[src/rtl/uart_tx_controller_pkg.sv]
// Shared definitions for the control sequencer, UART receiver and UART transmitter.
// Holds the sequencer phase codes, the UART frame constants and the transmit FSM states.
package uart_tx_controller_pkg;

  localparam logic [1:0] ST_RECEIVE  = 2'b00;
  localparam logic [1:0] ST_PROCESS  = 2'b01;
  localparam logic [1:0] ST_TRANSMIT = 2'b10;
  localparam logic [1:0] ST_ALLDONE  = 2'b11;

  localparam int DATA_BITS            = 8;
  localparam int CLKS_PER_BIT_DEFAULT = 868;

  typedef enum logic [2:0] {
    S_IDLE,
    S_FETCH,
    S_LOAD,
    S_START,
    S_DATA,
    S_STOP,
    S_DONE
  } tx_state_e;

endpackage

[src/rtl/uart_tx_controller_if.sv]
// Sequencer, data-memory and serial-line signals of the transmit engine.
// The slave modport is the engine's view; the master modport is its environment's.
interface uart_tx_controller_if
  import uart_tx_controller_pkg::*;
#(
  parameter int ADDR_W = 16
);

  logic [1:0]           status;
  logic [DATA_BITS-1:0] mem_rdata;
  logic [ADDR_W-1:0]    mem_addr;
  logic                 mem_re;
  logic                 tx;
  logic                 busy;
  logic                 end_transmitting;

  modport master (
    output status, mem_rdata,
    input  mem_addr, mem_re, tx, busy, end_transmitting
  );

  modport slave (
    input  status, mem_rdata,
    output mem_addr, mem_re, tx, busy, end_transmitting
  );

endinterface

[src/rtl/uart_tx_baud_gen.sv]
// Baud counter: counts 0..CLKS_PER_BIT-1 and pulses bit_tick on the last count of each bit.
// restart forces the count back to 0 so every FSM state begins on a full bit period.
module uart_tx_baud_gen
  import uart_tx_controller_pkg::*;
#(
  parameter int CLKS_PER_BIT = CLKS_PER_BIT_DEFAULT
) (
  input  logic clk,
  input  logic rst,
  input  logic restart,
  output logic bit_tick
);

  localparam int              CNT_W = (CLKS_PER_BIT > 1) ? $clog2(CLKS_PER_BIT) : 1;
  localparam logic [CNT_W-1:0] LAST = CNT_W'(CLKS_PER_BIT - 1);

  logic [CNT_W-1:0] cnt;

  assign bit_tick = (cnt == LAST);

  // NOTE: sequential state is written with non-blocking assignments only, so every
  // register samples the pre-edge values of the others regardless of process order.
  always_ff @(posedge clk or posedge rst) begin
    if (rst) begin
      cnt <= '0;
    end else if (restart || bit_tick) begin
      cnt <= '0;
    end else begin
      cnt <= cnt + CNT_W'(1);
    end
  end

endmodule

[src/rtl/uart_tx_controller.sv]
// Transmit-phase engine: once armed by the sequencer, reads NUM_BYTES bytes from data
// memory in address order, sends each as an 8N1 frame, then raises a sticky completion flag.
module uart_tx_controller
  import uart_tx_controller_pkg::*;
#(
  parameter int CLKS_PER_BIT = CLKS_PER_BIT_DEFAULT,
  parameter int ADDR_W       = 16,
  parameter int NUM_BYTES    = 65536
) (
  input logic                 clk,
  input logic                 rst,
  uart_tx_controller_if.slave bus
);

  // One extra bit lets NUM_BYTES = 2^ADDR_W be counted without wrapping.
  localparam int                BYTE_W    = ADDR_W + 1;
  localparam logic [BYTE_W-1:0] LAST_BYTE = BYTE_W'(NUM_BYTES - 1);
  localparam int                BIT_W     = $clog2(DATA_BITS);
  localparam logic [BIT_W-1:0]  LAST_BIT  = BIT_W'(DATA_BITS - 1);

  tx_state_e            state, state_n;
  logic [BYTE_W-1:0]    byte_cnt, byte_cnt_n;
  logic [BIT_W-1:0]     bit_cnt, bit_cnt_n;
  logic [DATA_BITS-1:0] shreg, shreg_n;
  logic                 tx_q, tx_n;
  logic                 busy_q, busy_n;
  logic                 done_q, done_n;
  logic                 bit_tick;
  logic                 restart;

  uart_tx_baud_gen #(
    .CLKS_PER_BIT(CLKS_PER_BIT)
  ) u_baud (
    .clk     (clk),
    .rst     (rst),
    .restart (restart),
    .bit_tick(bit_tick)
  );

  // The baud counter is parked while waiting and cleared on every state change.
  assign restart = (state_n != state) || (state == S_IDLE) || (state == S_DONE);

  // NOTE: every variable written here gets its default first, so no path through the
  // case statement can leave one unassigned and infer a latch.
  always_comb begin
    state_n    = state;
    byte_cnt_n = byte_cnt;
    bit_cnt_n  = bit_cnt;
    shreg_n    = shreg;
    unique case (state)
      S_IDLE:  if (bus.status == ST_TRANSMIT && !done_q) state_n = S_FETCH;
      S_FETCH: state_n = S_LOAD;
      S_LOAD: begin
        shreg_n = bus.mem_rdata;
        state_n = S_START;
      end
      S_START: if (bit_tick) state_n = S_DATA;
      S_DATA: if (bit_tick) begin
        shreg_n   = shreg >> 1;
        bit_cnt_n = bit_cnt + BIT_W'(1);
        if (bit_cnt == LAST_BIT) state_n = S_STOP;
      end
      S_STOP: if (bit_tick) begin
        if (byte_cnt == LAST_BYTE) begin
          state_n = S_DONE;
        end else begin
          byte_cnt_n = byte_cnt + BYTE_W'(1);
          state_n    = S_FETCH;
        end
      end
      S_DONE:  state_n = S_DONE;
      default: state_n = S_IDLE;
    endcase

    // Serial line and flags are registered from the next state so tx never glitches.
    unique case (state_n)
      S_START: tx_n = 1'b0;
      S_DATA:  tx_n = shreg_n[0];
      default: tx_n = 1'b1;
    endcase
    busy_n = (state_n != S_IDLE) && (state_n != S_DONE);
    done_n = (state_n == S_DONE);
  end

  always_ff @(posedge clk or posedge rst) begin
    if (rst) begin
      state    <= S_IDLE;
      byte_cnt <= '0;
      bit_cnt  <= '0;
      shreg    <= '0;
      tx_q     <= 1'b1;
      busy_q   <= 1'b0;
      done_q   <= 1'b0;
    end else begin
      state    <= state_n;
      byte_cnt <= byte_cnt_n;
      bit_cnt  <= bit_cnt_n;
      shreg    <= shreg_n;
      tx_q     <= tx_n;
      busy_q   <= busy_n;
      done_q   <= done_n;
    end
  end

  assign bus.mem_re           = (state == S_FETCH);
  assign bus.mem_addr         = byte_cnt[ADDR_W-1:0];
  assign bus.tx               = tx_q;
  assign bus.busy             = busy_q;
  assign bus.end_transmitting = done_q;

endmodule

[src/flat_wrapper.sv]
// flat-port wrapper written by rule: the top's interface ports become plain ports
module uart_tx_controller_flat import uart_tx_controller_pkg::*;
#(
  parameter int CLKS_PER_BIT = CLKS_PER_BIT_DEFAULT,
  parameter int ADDR_W       = 16,
  parameter int NUM_BYTES    = 65536
)
  (clk, rst, bus_status, bus_mem_rdata, bus_mem_addr, bus_mem_re, bus_tx, bus_busy, bus_end_transmitting);
  uart_tx_controller_if #(.ADDR_W(ADDR_W)) bus_i ();
  input logic clk;
  input logic rst;
  input wire logic [$bits(bus_i.status)-1:0] bus_status;
  input wire logic [$bits(bus_i.mem_rdata)-1:0] bus_mem_rdata;
  output wire logic [$bits(bus_i.mem_addr)-1:0] bus_mem_addr;
  output wire logic [$bits(bus_i.mem_re)-1:0] bus_mem_re;
  output wire logic [$bits(bus_i.tx)-1:0] bus_tx;
  output wire logic [$bits(bus_i.busy)-1:0] bus_busy;
  output wire logic [$bits(bus_i.end_transmitting)-1:0] bus_end_transmitting;
  assign bus_i.status = bus_status;
  assign bus_i.mem_rdata = bus_mem_rdata;
  assign bus_mem_addr = bus_i.mem_addr;
  assign bus_mem_re = bus_i.mem_re;
  assign bus_tx = bus_i.tx;
  assign bus_busy = bus_i.busy;
  assign bus_end_transmitting = bus_i.end_transmitting;
  uart_tx_controller #(.CLKS_PER_BIT(CLKS_PER_BIT), .ADDR_W(ADDR_W), .NUM_BYTES(NUM_BYTES)) u_core (.clk(clk), .rst(rst), .bus(bus_i));
endmodule
[config.mk]
export PLATFORM = asap7
export DESIGN_NAME = uart_tx_controller_flat
export DESIGN_NICKNAME = d
export VERILOG_FILES = /design/src/rtl/uart_tx_controller_pkg.sv /design/src/rtl/uart_tx_controller_if.sv /design/src/rtl/uart_tx_baud_gen.sv /design/src/rtl/uart_tx_controller.sv /design/src/flat_wrapper.sv
export SDC_FILE = /design/constraint.sdc
export NUM_CORES = 1
export LEC_CHECK = 0
export ABC_CLOCK_PERIOD_IN_PS = 717
export BUFFER_PORTS_ARGS = -buffer_cell BUFx2_ASAP7_75t_R
export CAP_MARGIN = 20
export CORE_MARGIN = 1
export CORE_UTILIZATION = 47
export CORNER = WC
export DETAILED_ROUTE_END_ITERATION = 16
export PLACE_DENSITY = 0.68
export SLEW_MARGIN = 10
export SYNTH_ARGS = -nofsm -noshare
export SYNTH_HDL_FRONTEND = slang
export SYNTH_SLANG_ARGS = --single-unit
[constraint.sdc]
# times in ps, capacitances in fF
create_clock -name clk -period 717 [get_ports clk]
set_input_delay 107.55 -clock clk [delete_from_list [all_inputs] [get_ports clk]]
set_output_delay 107.55 -clock clk [all_outputs]
set_load 10 [all_outputs]
==> results, run 1 <==
- The number of remaining DRC errors is 0.
- The wire length after detailed routing is 560 um.
- The number of primary I/O pins is 32.
- The most used flip-flop cell after synthesis is DFFASRHQNx1.
- VDD sags by at most 0.724 mV.
- The synthesized netlist contains 35 unique library cells.
- Setup repair after global routing left no endpoint under its margin.
- After technology mapping, the gate count stands at 240.
- Counting flops with an async set or reset pin after synthesis yields a share of 1.00.
- The number of global-route vias before repair was 2126.
- From left edge to right edge, the die measures 10.7 um.
- The worst hold-check path type is in -> async.
- The floorplan step defined a die boundary enclosing 114 sq um.
- The last weighted congestion value of the routability-driven placer is 0.547.
- After synthesis, the most frequently instantiated cells are 44 x DFFASRHQNx1, 38 x INVx1, 18 x BUFx2.
- The number of cells on the worst reg-to-reg path is 6.
- The most critical setup path has its startpoint at u_core.u_baud.cnt[0]$_DFF_PP0_.
- Each instance of the synthesized netlist takes up on average 0.147 sq um.
- The master cell of the clock root buffer is BUFx2.
- The total of max-cap violations is 0.
- Entering global routing, the biggest net connects 26 pins.
- The final sum of negative setup slack is 0 ps.
- The per-cell routed wire length is 1.54 um.
- The biggest area contributor in the post-synthesis netlist is DFFASRHQNx1.
- The data required time at the worst endpoint is 770 ps.
- Summing internal, switching and leakage power gives 70.1 uW.
- The y dimension of the die is 10.7 um.
- The number of antenna-violating nets in the routed design is 0.
- The simple-gate share of the synthesized area is 0.233.
- The final net count is 314.
- Summed over all cells, the static leakage comes to 441 nW.
- The worst setup path is captured at a flip-flop.
- The count of pins over their slew limit is 0.
- The post-route clock period utilization is 0.720.
- After detailed placement, the design holds a cell count of 357.
- Once layout is complete, the cells apart from fillers number 364.
- The critical register-to-register path endpoint is u_core.byte_cnt[15]$_DFFE_PP0P_.
- In the post-synthesis netlist, the biggest area contributors are DFFASRHQNx1 47%, XNOR2x2 5.9%, INVx1 4.7%, OR3x1 4.0%, BUFx2 3.7%.
- The smallest clock period supported by the final layout is computed as 516 ps.
- The hold violation total from the final report is 0.
- The critical path is of the reg -> reg type.
- The area fraction in compound gates after synthesis is 0.113.
- Of the total synthesized cell area, the portion taken by XOR and XNOR cells is 0.0870.
- The overall via count from detail_route is 2266.
- The first global-routing pass estimated 941 um of wire.
- The power density relative to cell area is 1730 nW/um^2.
- The total overflow left after global routing is 0.
- The flow ran to the end, and the final reports show no timing, DRC or antenna violations.
- The peak fanout along the critical path is 6.
- The endpoint of the worst setup timing path is u_core.byte_cnt[15]$_DFFE_PP0P_.
- The library cell with the highest instance count after synthesis is DFFASRHQNx1.
- The initial DRC count is 53.
- Derived from the worst setup path, the maximum achievable clock frequency is 1.94 GHz.
- In this run the register-to-register setup slack is 201 ps.
- The later pin in the worst-skew pair is clocked with a latency of 81 ps.
- Using the TritonRoute via totals, the vias-per-cell ratio works out to 6.23.
- The total number of placement rows is 31.
- In the final layout, the share of cells above drive strength 1 is 0.325.
- The antenna diode count is 0.
- The synthesized cell area is 35.4 sq um.
- The number of input and output port buffers inserted is 31.
- The register clock-pin slew on the reported worst setup and hold paths is 58 ps.
- Clock tree synthesis inserted a total of 5 buffers.
- Of the total synthesized cell area, the portion taken by full adders, half adders and majority gates is 0.
- The register bit count reported by yosys is 44.
- The transition time at the pin with the least slew margin is 171 ps.
- The main combinational cell family by area after synthesis is simple AND/OR/NAND/NOR gates.
- The first-pass detailed-route iteration total is 2.
- Compared with the post-synthesis result, the final layout area differs by 14.5%.
- The number of H-tree levels is 2.
- The area of the core region is 72.3 sq um.
- The count of clock tree sinks is 44.
- Detailed placement ended at an HPWL of 423 um.
- The proportion of synthesized chip area in sequential cells is 0.472.
- The total setup buffers inserted after CTS is 0.
- The initial utilization of the core area, before any placement, comes to 0.489.
- The minimum hold slack is 44.1 ps.
- The element type at the critical path start is a flip-flop.
- The arrival time at the worst endpoint is 569 ps.
- The relative slew slack is 0.464.
- For this run, the total global-route usage over all layers was measured as 0.0639.
- For this run, the number of Yosys warnings is 1.
- The maximum clock insertion buffer count is 2.
- For this design, the CTS-stage hold fixing added 0 buffers.
- The number of resized instances in the post-cts repair step is 0.
- The startpoint of the lowest-slack register-to-register path is u_core.u_baud.cnt[0]$_DFF_PP0_.
- TritonCTS built the clock tree.
- At the end of the flow the core is filled with cells to 0.560.
- The top-area cell type share of the netlist area is 0.472.
- The final setup skew is 8.68 ps.
- Setup violations remaining at the end of the flow were counted as 0.
## worst max-delay path, stage by stage, from the launching register on
cell	delay (ps)
DFFASRHQNx1	135
OR4x1	78
OR3x1	69
AOI211x1	70
NAND3x1	40
OR4x1	75
XNOR2x1	22
## stage by stage
step           worst slack, ps  instance area [sq um]
2_1_floorplan              228                   37.2
3_3_place_gp               209                   39.8
3_5_place_dp               207                   39.8
4_1_cts                    203                   40.5
5_1_grt                    188                   40.5
6_report                   201                   40.5
## cells by family after synthesis
logic type             Yosys count
flip-flops                      44
XOR/XNOR                        19
AND/OR/NAND/NOR                 84
buffers and inverters           60
other                            1
AO/OA/AOI/OAI                   32
## layer usage
metal  share of wire  up-vias  routed length [um]  GRT usage
M1                 -      850                   -          -
M2              0.38     1284                 214      0.142
M3              0.49      109                 273      0.127
M4             0.091       23                  51     0.0234
M5             0.036        0                  20     0.0218
M6                 0        0                   0          0
M7                 0        -                   0          0
## area by class of cell
type	instances	area [sq um]
multi-input cells	135	15.3
clock buffers	7	0.642
tie cells	44	1.92
well taps	62	1.81
flip-flops and latches	44	16.7
inverters	40	1.79
fillers	403	31.8
repair buffers	32	2.33
## how the worst min path moves through the flow
| stage | endpoint | startpoint |
|---|---|---|
| CTS | u_core.byte_cnt[6]$_DFFE_PP0P_ | rst |
| global route | u_core.byte_cnt[6]$_DFFE_PP0P_ | rst |
| finish | u_core.byte_cnt[4]$_DFFE_PP0P_ | rst |
| global placement | u_core.byte_cnt[7]$_DFFE_PP0P_ | u_core.byte_cnt[7]$_DFFE_PP0P_ |
| floorplan | u_core.byte_cnt[7]$_DFFE_PP0P_ | u_core.byte_cnt[7]$_DFFE_PP0P_ |
| detailed placement | u_core.byte_cnt[7]$_DFFE_PP0P_ | u_core.byte_cnt[7]$_DFFE_PP0P_ |
## where the power goes
| part | internal [mW] | switching [mW] |
|---|---|---|
| Sequential | 0.0370 | 0.000188 |
| Clock | 0.0112 | 0.0171 |
| Combinational | 0.00114 | 0.00297 |
## flip-flops by register name, indices dropped and copies added, names as in the netlist
register,flops
u_core.shreg,8
u_core.bus.busy,1
u_core.u_baud.cnt,10
u_core.bit_cnt,3
u_core.state,3
u_core.byte_cnt,17
u_core.bus.end_transmitting,1
u_core.bus.tx,1
## cell usage in the layout, fill, tap and decap left out, types with 6 or more instances in the layout
cell type / netlist / final
AND2x2: 8 / 8
AO22x1: 7 / 7
NAND2x1: 10 / 10
OR3x1: 16 / 16
NOR2x1: 6 / 6
DFFASRHQNx1: 44 / 44
TIEHIx1: 1 / 44
BUFx2: 18 / 38
INVx1: 38 / 37
OR2x2: 10 / 10
XNOR2x2: 13 / 13
OR4x1: 8 / 8
AND3x2: 6 / 6
(Power assumes the default switching activity.)
==> run 2: changes to the inputs <==
--- a/config.mk
+++ b/config.mk
@@ -5,7 +5,8 @@
 export SDC_FILE = /design/constraint.sdc
 export NUM_CORES = 1
 export LEC_CHECK = 0
-export ABC_CLOCK_PERIOD_IN_PS = 717
+export ABC_AREA = 1
+export ABC_CLOCK_PERIOD_IN_PS = 520
 export BUFFER_PORTS_ARGS = -buffer_cell BUFx2_ASAP7_75t_R
 export CAP_MARGIN = 20
 export CORE_MARGIN = 1
==> constraint.sdc (replaced) <==
# times in ps, capacitances in fF
create_clock -name clk -period 520 [get_ports clk]
set_input_delay 78 -clock clk [delete_from_list [all_inputs] [get_ports clk]]
set_output_delay 78 -clock clk [all_outputs]
set_load 10 [all_outputs]
==> results, run 2 <==
- The depth of the critical timing path with buffers and inverters included is 9 (+3).
- The synthesized cell area came to 39.8 sq um (+13%).
- The final sum of negative setup slack was 0 ps (unchanged).
- The data required time at the worst endpoint is 568 ps (-202 ps).
- The transition time at the pin with the least slew margin is 169 ps (-2.19 ps).
- The startpoint of the lowest-slack register-to-register path is u_core.u_baud.cnt[0]$_DFF_PP0_.
- Among all stages on the critical path, the largest delay is contributed by DFFASRHQNx1.
- The mean area per synthesized cell is 0.140 sq um (-5.1%).
- The overall via count from detail_route is 2435 (+7.5%).
- The total number of placement rows is 33 (+6.5%).
- The area added between synthesis and finish is 15.7%.
- By count the netlist is led by 50 x INVx1, 44 x DFFASRHQNx1, 27 x NAND2x1, 27 x NOR2x1, 21 x XOR2x2.
- The number of inserted filler cells in the final layout is 447 (+11%).
- The count of different cell masters after synthesis was 32 (-8.6%).
- In the layout the commonest cells are 50 x BUFx2, 49 x INVx1, 44 x DFFASRHQNx1, 44 x TIEHIx1.
- The leftover overflow at the end of global routing is 0 (unchanged).
- The type of the worst setup path is reg -> reg.
- The count of clock tree sinks came to 44 (unchanged).
- The cell accounting for the most synthesized area is DFFASRHQNx1.
- The effective utilization at floorplan is 0.490 (+0.000969).
- The cell family with the largest share of critical-path delay is simple AND/OR/NAND/NOR gates.
- The part of the power in the clock network is 0.400 (-0.004).
- The register clock-pin slew on the reported worst setup and hold paths is 57 ps (about the same).
- The wire length of the first global-routing pass is 997 um (+6.0%).
- The final net count is 372 (+18%).
- The area of the core region is 81.3 sq um (+12%).
- The count of endpoints failing setup in the final report is 0 (unchanged).
- The worst setup path is captured at a flip-flop.
- The share of synthesized registers carrying an async set or reset came to 1.00 (unchanged).
- The number of CTS-inserted buffers is 5 (unchanged).
- The combinational share of power came to 0.065 (about the same).
- The final instance area is 46.1 sq um (+14%).
- The register bit count reported by yosys is 44 (unchanged).
- The total leakage power is 506 nW (+15%).
- The y dimension of the die is 11.2 um (+5.0%).
- The number of H-tree levels came to 2 (unchanged).
- The per-cell routed wire length was 1.39 um (-9.7%).
- The total of max-cap violations came to 0 (unchanged).
- The warning count from the yosys run is 1 (unchanged).
- The internal portion of total power is 68.2 uW (+38%).
- The last weighted congestion value of the routability-driven placer came to 0.516 (-5.6%).
- The library cell with the highest instance count after synthesis is INVx1.
- Setup repair after global routing left no endpoint under its margin.
- The minimum hold slack is 23.0 ps (-21.1 ps).
- The first-pass detailed-route iteration total came to 4 (+2).
- The number of global-route vias before repair came to 2306 (+8.5%).
- The total instance count after detailed placement was 418 (+17%).
- The via density per instance is 5.72 (-8.2%).
- The antenna diode count is 0 (unchanged).
- The worst-case register-to-register setup slack is 40 ps (-161 ps).
- The number of input and output port buffers inserted is 31 (unchanged).
- The proportion of synthesized chip area in sequential cells is 0.419 (-0.0530).
- The fraction of layout cells with a size suffix above 1 is 0.283 (-0.0412).
- The initial DRC count is 72 (+36%).
- The final setup skew came to 8.02 ps (-0.656 ps).
- The top achievable clock speed is 2.08 GHz (+7.5%).
- The critical register-to-register path endpoint is u_core.u_baud.cnt[9]$_DFF_PP0_.
- The endpoint of the worst setup timing path is u_core.u_baud.cnt[9]$_DFF_PP0_.
- Leaving out fill and tap cells, the most frequent cell in the layout is BUFx2.
- The peak fanout along the critical path came to 4 (-2).
- The synthesized netlist cell count is 285 (+19%).
- The net switching power of the design is 27.4 uW (+36%).
- The relative slew slack is 0.471 (+0.00684).
- The number of resized instances in the post-cts repair step is 0 (unchanged).
- The most used flip-flop cell after synthesis is DFFASRHQNx1.
- The post-route clock period utilization came to 0.923 (+0.203).
- The total power draw came to 96.1 uW (+37%).
- The largest register by flop count is u_core.byte_cnt.
- The overall routing resource usage is 0.0611 (-0.00280).
- The hold violation total from the final report is 0 (unchanged).
- The post-placement setup slack is 4.18 ps (-203 ps).
- The largest registers in the layout are u_core.byte_cnt x17, u_core.u_baud.cnt x10, u_core.shreg x8.
- The arrival time at the worst endpoint came to 528 ps (-41 ps).
- The flow ran to the end, and the final reports show no timing, DRC or antenna violations.
- The number of antenna-violating nets in the routed design is 0 (unchanged).
- The worst path buffer plus inverter count is 1 (+1).
- The fraction of power spent switching nets was 0.285 (-0.00322).
- The top-area cell type share of the netlist area was 0.419 (-0.0530).
- The critical path starts at u_core.u_baud.cnt[0]$_DFF_PP0_.
- The worst hold-check path type is in -> reg.
- The width of the die is 11.2 um (+5.0%).
- The maximum clock insertion buffer count is 2 (unchanged).
- The number of flip-flops under the largest register name was 17 (unchanged).
- The number of remaining DRC errors is 0 (unchanged).
- The maximum number of pins on one net before global-route repair is 26 (unchanged).
- TritonCTS built the clock tree.
- The area enclosed by the die boundary was 126 sq um (+10%).
- The cell area after placement is 45.3 sq um (+14%).
- The number of cells on the worst reg-to-reg path is 9 (+3).
- The final worst-path setup slack is 40.1 ps (-161 ps).
- The count of pins over their slew limit was 0 (unchanged).
- The power density relative to cell area was 2090 nW/um^2 (+21%).
- The number of standard cells in the layout, taps in and fillers out is 426 (+17%).
- The cell sitting at the root of the clock tree is a BUFx2.
- Walking the worst path, the cells encountered are NOR2x2 -> BUFx2 -> NAND2x1 -> NOR2x1 -> NAND2x1 -> NOR3x1 -> NAND3x1 -> XOR2x2 -> NOR3x1.
- The sequential cell fraction of total power is 0.535 (+0.002).
- The detailed placer's ending HPWL is 472 um (+12%).
- The number of primary I/O pins came to 32 (unchanged).
- The wire length after detailed routing was 592 um (+5.7%).
- The worst stage delay on the critical path came to 119 ps (-16 ps).
- The core occupancy in the finished layout was 0.567 (+0.00691).
- The clock latency reported for the late side of the worst-skew pair is 80 ps (about the same).
- The shortest period the worst path allows was 480 ps (-36.2 ps).
- The maximum vdd ir drop came to 0.771 mV (+6.5%).
- By area the synthesized netlist is led by DFFASRHQNx1 42%, XOR2x2 8.5%, NAND2x1 5.9%, NOR2x1 5.9%, INVx1 5.5%.
- STA classifies the critical path startpoint as a flip-flop.
run 2: cell types whose count changed after synthesis, moves of 10 or more:
cell | previous run | this run
NAND2x1 | 10 | 27
OR3x1 | 16 | 4
XNOR2x2 | 13 | 3
INVx1 | 38 | 50
XOR2x2 | 4 | 21
NOR2x1 | 6 | 27
run 2: power groups by stage:
stage	clock (mW)	combinational, mW	sequential (mW)
6_report	0.0385	0.00626	0.0514
5_1_grt	0.0418	0.00677	0.0514
4_1_cts	0.0393	0.00620	0.0514
3_5_place_dp	0	0.00619	0.0531
3_3_place_gp	0	0.00615	0.0531
2_1_floorplan	0	0.00462	0.0531
run 2: cell type report:
type                       instances  area, sq um  share of cell area
clock buffer                       7        0.642              0.0139
inverter                          53         2.38              0.0516
multi-input combinational        166         19.1               0.414
sequential                        44         16.7               0.362
tap                               66         1.92              0.0418
tie                               44         1.92              0.0418
timing repair buffer              46         3.44              0.0747
run 2: timing repair:
action | CTS | global route
setup endpoints to repair | 10 | 0
setup buffers | 1 | 0
hold buffers | 0 | 0
run 2: cell families (layout without fill, tap and decap cells):
logic type | Yosys count | after routing | synth area share
AOI/OAI and AO/OA | 34 | 34 | 0.0959
buffers and inverters | 74 | 106 | 0.101
and+or+nand+nor | 108 | 108 | 0.287
other | 1 | 44 | 0.00110
xor gates and xnor gates | 24 | 24 | 0.0966
DFF | 44 | 44 | 0.419
run 2: how the worst min path moves through the flow:
stage                     slack, ps                       startpoint  cells after the start                         endpoint
after floorplan                  88  u_core.byte_cnt[11]$_DFFE_PP0P_                      1  u_core.byte_cnt[11]$_DFFE_PP0P_
after global placement           92   u_core.byte_cnt[7]$_DFFE_PP0P_                      1   u_core.byte_cnt[7]$_DFFE_PP0P_
after detailed placement         93  u_core.byte_cnt[11]$_DFFE_PP0P_                      1  u_core.byte_cnt[11]$_DFFE_PP0P_
after global routing             16                 bus_mem_rdata[7]                      2      u_core.shreg[7]$_DFFE_PP0P_
after CTS                        21                 bus_mem_rdata[7]                      2      u_core.shreg[7]$_DFFE_PP0P_
final                            23                 bus_mem_rdata[7]                      2      u_core.shreg[7]$_DFFE_PP0P_
run 2: per-layer routing:
layer,vias to the layer above,global-route usage,routed length [um]
M1,977,-,-
M2,1344,0.141,241
M3,92,0.119,283
M4,22,0.0205,44
M5,0,0.0185,22
M6,0,0,0
M7,-,0,0
